**src/rtl/eib.sv**
```systemverilog
// rtl/eib.sv - exception/interrupt block: vector table, trap save, pending/enable, halt control
`ifndef VECTOR_ADDR
`define VECTOR_ADDR (BASE + 32'h0000_0000)
`endif
`ifndef TRAP_ADDR
`define TRAP_ADDR (BASE + 32'h0000_0020)
`endif

module eib #(
  parameter logic [31:0] BASE = 32'h0000_0100,
  parameter int          NIRQ = 8
) (
  input  logic            clk,
  input  logic            reset_n,
  input  logic            strobe,
  input  logic            rw,
  input  logic [31:0]     addr,
  input  logic [31:0]     wdata,
  output logic [31:0]     rdata,
  input  logic [NIRQ-1:0] irq,
  output logic            trap,
  output logic            halt
);

  typedef enum logic [1:0] {IDLE, REQ, SERVICE} state_t;

  localparam logic [31:0] VEC_ADDR  = `VECTOR_ADDR;
  localparam logic [31:0] TRAP_ADDR = `TRAP_ADDR;

  logic [31:0]     vec_q [32];
  logic [31:0]     tsave_q;
  logic [NIRQ-1:0] pend_q;
  logic [NIRQ-1:0] enable_q;
  logic            haltctl_q;
  logic [4:0]      cause_q;
  logic            trap_q;
  state_t          state_q, state_d;

  logic [NIRQ-1:0] sync1_q, sync2_q, sync3_q;
  logic [1:0]      warm_q;

  logic            sel;
  logic [5:0]      off;
  logic            wr;
  logic            wr_vec, wr_tsave, wr_pend, wr_enable, wr_haltctl, wr_eoi;
  logic [NIRQ-1:0] pe;
  logic [NIRQ-1:0] irq_rise;
  logic [NIRQ-1:0] pend_clr;
  logic [4:0]      lowest;

  assign sel = (addr[31:6] == BASE[31:6]);
  assign off = addr[5:0];
  assign wr  = strobe && rw && sel;

  assign wr_vec     = wr && (addr[31:5] == VEC_ADDR[31:5]);
  assign wr_tsave   = wr && (addr == TRAP_ADDR);
  assign wr_pend    = wr && (off == 6'h21);
  assign wr_enable  = wr && (off == 6'h22);
  assign wr_haltctl = wr && (off == 6'h23);
  assign wr_eoi     = wr && (off == 6'h25);

  assign pe       = pend_q & enable_q;
  assign pend_clr = wr_pend ? wdata[NIRQ-1:0] : '0;
  // Edges are only trusted once the sync chain has refilled after reset, so
  // levels that were already high during reset do not look like new edges.
  assign irq_rise = (warm_q == 2'd3) ? (sync2_q & ~sync3_q) : '0;

  assign trap = trap_q;
  assign halt = haltctl_q;

  // Lowest set index of the enabled pending vector.
  always_comb begin
    lowest = '0;
    for (int i = NIRQ - 1; i >= 0; i--) begin
      if (pe[i]) lowest = i[4:0];
    end
  end

  // Two-flop synchronizer plus edge-history flop and post-reset warm-up counter.
  always_ff @(posedge clk or negedge reset_n) begin
    if (!reset_n) begin
      sync1_q <= '0;
      sync2_q <= '0;
      sync3_q <= '0;
      warm_q  <= '0;
    end else begin
      sync1_q <= irq;
      sync2_q <= sync1_q;
      sync3_q <= sync2_q;
      if (warm_q != 2'd3) warm_q <= warm_q + 2'd1;
    end
  end

  // Vector table writes.
  always_ff @(posedge clk or negedge reset_n) begin
    if (!reset_n) begin
      for (int i = 0; i < 32; i++) vec_q[i] <= '0;
    end else if (wr_vec) begin
      vec_q[off[4:0]] <= wdata;
    end
  end

  // Control registers; on PEND a new edge beats a coincident W1C.
  always_ff @(posedge clk or negedge reset_n) begin
    if (!reset_n) begin
      tsave_q   <= '0;
      pend_q    <= '0;
      enable_q  <= '0;
      haltctl_q <= 1'b0;
    end else begin
      if (wr_tsave)   tsave_q   <= wdata;
      if (wr_enable)  enable_q  <= wdata[NIRQ-1:0];
      if (wr_haltctl) haltctl_q <= wdata[0];
      pend_q <= (pend_q & ~pend_clr) | irq_rise;
    end
  end

  // Trap sequencing: state, registered trap, cause captured on entry to REQ.
  always_ff @(posedge clk or negedge reset_n) begin
    if (!reset_n) begin
      state_q <= IDLE;
      trap_q  <= 1'b0;
      cause_q <= '0;
    end else begin
      state_q <= state_d;
      trap_q  <= (state_d == REQ);
      if (state_q == IDLE && state_d == REQ) cause_q <= lowest;
    end
  end

  // Next-state: acknowledge via TSAVE write, completion via EOI, no nesting.
  always_comb begin
    state_d = state_q;
    case (state_q)
      IDLE:    if (pe != '0) state_d = REQ;
      REQ: begin
        if (wr_tsave)        state_d = SERVICE;
        else if (pe == '0)   state_d = IDLE;
      end
      SERVICE: if (wr_eoi)   state_d = IDLE;
      default:               state_d = IDLE;
    endcase
  end

  // Zero-wait read mux; narrow registers are zero-extended.
  always_comb begin
    logic [31:0] pend_ext, enable_ext;
    pend_ext   = '0;
    enable_ext = '0;
    pend_ext[NIRQ-1:0]   = pend_q;
    enable_ext[NIRQ-1:0] = enable_q;
    rdata = '0;
    if (strobe && !rw && sel) begin
      if (off[5] == 1'b0) begin
        rdata = vec_q[off[4:0]];
      end else begin
        case (off)
          6'h20:   rdata = tsave_q;
          6'h21:   rdata = pend_ext;
          6'h22:   rdata = enable_ext;
          6'h23:   rdata = {31'd0, haltctl_q};
          6'h24:   rdata = {27'd0, cause_q};
          default: rdata = '0;
        endcase
      end
    end
  end

endmodule

```
**config.mk**
```make
export PLATFORM = asap7
export DESIGN_NAME = eib
export DESIGN_NICKNAME = d
export VERILOG_FILES = /design/src/rtl/eib.sv
export SDC_FILE = /design/constraint.sdc
export NUM_CORES = 2
export LEC_CHECK = 0
export BUFFER_PORTS_ARGS = -buffer_cell BUFx2_ASAP7_75t_R
export CAP_MARGIN = 15
export CORE_MARGIN = 1.2
export CORE_UTILIZATION = 55
export CORNER = WC
export DETAILED_ROUTE_END_ITERATION = 7
export GPL_ROUTABILITY_DRIVEN = 0
export GPL_TIMING_DRIVEN = 0
export PLACE_DENSITY_LB_ADDON = 0.12
export SYNTH_ARGS = -nofsm -noshare
export SYNTH_HDL_FRONTEND = slang
export SYNTH_SLANG_ARGS = --single-unit
```
**constraint.sdc**
```tcl
# times in ps, capacitances in fF
create_clock -name clk -period 632 [get_ports clk]
set_input_delay 63.2 -clock clk [delete_from_list [all_inputs] [get_ports clk]]
set_output_delay 63.2 -clock clk [all_outputs]
set_load 1 [all_outputs]
```
==> results.ini <==
[status]
status = complete, but fails checks
violations = negative setup slack

[yosys]
synth-main-ff-cell = DFFASRHQNx1
synth-xor-area-share = 0
synth.distinct_cells = 40
yosysMostFrequentCell = NAND2x1
ys.warnings.count = 1
synth_comb_area_leader = compound AO/OA/AOI/OAI gates
yosys.area.top_type = DFFASRHQNx1
synth-compound-area-share = 0.251
async_reset_ff_frac = 1.00
synth_top_area_share = 0.494
synthesis.area_sq_um = 847
synthCells = 5476
syn_avg_cell_area_sq_um = 0.155
seq_area_frac_synth = 0.494
synth_area_leaders = DFFASRHQNx1 49%, NAND2x1 12%, OA21x2 12%
synthSimpleGateAreaFrac = 0.178
synth-seq-cells = 1104
synthAdderAreaFrac = 0
synth_common_cells = 1185 x NAND2x1, 1104 x DFFASRHQNx1, 969 x OA21x2

[cts]
htree_levels = 3
clk_pin_slew_ps = 26
cts_tree = built
clockBufferDepth = 3
cts_sinks = 1104
cts_buffers = 66
clock_latency_ps = 155
root_buffer = BUFx8

[drt]
m2_length_mm = 8.21
m4_wirelength_mm = 5.50
wl_per_cell_um = 3.85
initialDrtViolationCount = 1780
num_vias = 64500
routed.top_layer = M7
ant_nets = 0
wl_m3_mm = 13.2
routed_wl_mm = 28.1
drc_errors = 0
first_pass_iters = 5
viasPerCell = 8.82

[min_path]
min-delay-start = wdata[18]
min_path_type = input pin to register

[cells_and_area]
final_layout_size_suffix_gt1_frac = 0.364
area_delta_synth_final_pct = 14.0
antennaDiodeCount = 0
nFillCells = 7897
design_area_sq_um = 965
fin_nets = 6982

[floorplanning]
die_h_um = 41.6
die_width_um = 41.6
dieArea_sq_um = 1730
core_area_sq_um = 1520
initial_core_util = 0.556
rows = 144
io_pins = 110

[worst_setup_path]
startpoint = vec_q[571]
critPathLaunchType = register
end_kind = output port
cp.required_ps = 569
r2r-start = pend_q[6]
critPathArrivalTime_ps = 610
cp_max_fo = 2
path_class = register to output port

[global_routing]
grt_pass1_wl_mm = 38.4
grt_usage = 0.188
grt_pass1_vias = 53300
grt_max_degree = 73
grt_overflow = 0

[sta]
min_period_ps = 674
min_period_over_period = 1.07
fmax_mhz = 1480
rsz0062_at_grt = true
hold_viol_final = 0
final-setup-viol-count = 23
tightest_slew_ps = 188
finalMaxSlewViolations = 0
slew_headroom = 0.411
fin_skew_ps = 12.8
setup_slack_ps = -41.7

[job]
cap_violations = 0

[placed_design]
dpl_cell_area_sq_um = 921
dpl.hpwl_mm = 20.5
port_buffers = 98

[power]
p_leak_nw = 11700
p_per_area_nw_per_um2 = 3140
total_power_w = 0.00303
vdd_drop_max_v = 0.00183

## sequential cells by signal, summed over array words and instances (netlist names)
register and cells:
halt 1, warm_q 2, tsave_q 32, vec_q 1024, state_q 2, cause_q 3
sync1_q 8, sync3_q 8, sync2_q 8, pend_q 8, enable_q 8
## through the flow
step           instances  utilization  TNS [ps]  setup WS, ps  hold slack [ps]
3_5_place_dp        7057        0.605     -4262          -176             67.8
2_1_floorplan       6579            -         0          89.5             35.0
6_report            7317        0.634      -447         -41.7             6.30
4_1_cts             7291        0.632      -469         -47.8           0.0283
3_3_place_gp        7038        0.600  -3344120         -3153             68.0
5_1_grt             7317        0.634      -718         -58.7             1.63
## cell families after synthesis
group                  Yosys count
AO/OA/AOI/OAI                 1921
AND/OR/NAND/NOR               1703
flip-flops                    1104
buffers and inverters          747
other                            1
## where the power goes
| part | internal, W | leakage (nW) | switching [W] |
|---|---|---|---|
| combinational | 0.000103 | 7750 | 0.000241 |
| clock | 0.000699 | 588 | 0.000587 |
| sequential | 0.00139 | 3380 | 0.00000122 |
| total | 0.00219 | 11700 | 0.000829 |
## worst paths after layout
kind | to | slack [ps] | cells after the start
worst max-delay path | rdata[27] | -42 | 7
worst min-delay path | vec_q[18] | 6 | 4
worst max register to register | cause_q[2] | 225 | 6
worst min register to register | sync2_q[4] | 60 | 1
max in group asynchronous | vec_q[132] | 160 | 9
min in group asynchronous | vec_q[786] | 15 | 5
## layer usage
layer  GRT usage  vias to the layer above
M5        0.0440                       66
M1             -                    20300
M4        0.0952                      701
M6       0.00538                        4
M7      0.000285                        -
M3         0.371                     6968
M2         0.417                    36500
## cell type report
type                            instances  area, sq um  share of cell area
Buffer                                551         61.0              0.0632
Clock buffer                          108         27.1              0.0280
Clock inverter                         10        0.904            0.000936
Inverter                              179         7.96             0.00825
Multi-Input combinational cell       3624          364               0.377
Sequential cell                      1104          419               0.434
Tap cell                              361         10.5              0.0109
Tie cell                             1104         48.3              0.0500
Timing Repair Buffer                  276         27.4              0.0284
## layout by cell type (no fill, tap or decap), types with 13 or more instances in the layout
| cell type | Yosys | layout |
|---|---|---|
| AOI211x1 | 28 | 28 |
| AND2x2 | 254 | 254 |
| DFFASRHQNx1 | 1104 | 1104 |
| OR2x2 | 69 | 69 |
| OR4x1 | 29 | 29 |
| BUFx8 | 0 | 23 |
| AO221x1 | 65 | 65 |
| OA22x2 | 37 | 37 |
| BUFx12f | 53 | 59 |
| OA211x2 | 141 | 141 |
| AND4x1 | 17 | 17 |
| BUFx2 | 347 | 466 |
| NOR2x1 | 73 | 71 |
| OA21x2 | 969 | 969 |
| OR3x1 | 61 | 60 |
| OAI21x1 | 182 | 182 |
| BUFx3 | 113 | 179 |
| BUFx6f | 54 | 83 |
| BUFx4f | 1 | 32 |
| AO222x2 | 30 | 30 |
| OA222x2 | 32 | 32 |
| AO21x1 | 324 | 324 |
| BUFx16f | 0 | 63 |
| NAND2x1 | 1185 | 1181 |
| BUFx24 | 0 | 18 |
| AO32x1 | 13 | 13 |
| AOI21x1 | 21 | 21 |
| INVx1 | 178 | 174 |
| TIEHIx1 | 1 | 1104 |
| OAI22x1 | 26 | 26 |
| AO33x2 | 16 | 16 |
## what timing repair did
action	4_1_cts	5_1_grt
setup endpoints to repair	32	30
hold endpoints to repair	206	1
hold buffers	98	1
setup buffers	35	26
pin swaps	71	36
## worst max-delay path: stages (launching register included)
cell and delay [ps]:
DFFASRHQNx1 94, AND2x2 38, AOI21x1 14, AO221x1 54, OA211x2 58, OR4x1 86
OA211x2 76, BUFx3 31
(Power assumes the default switching activity.)
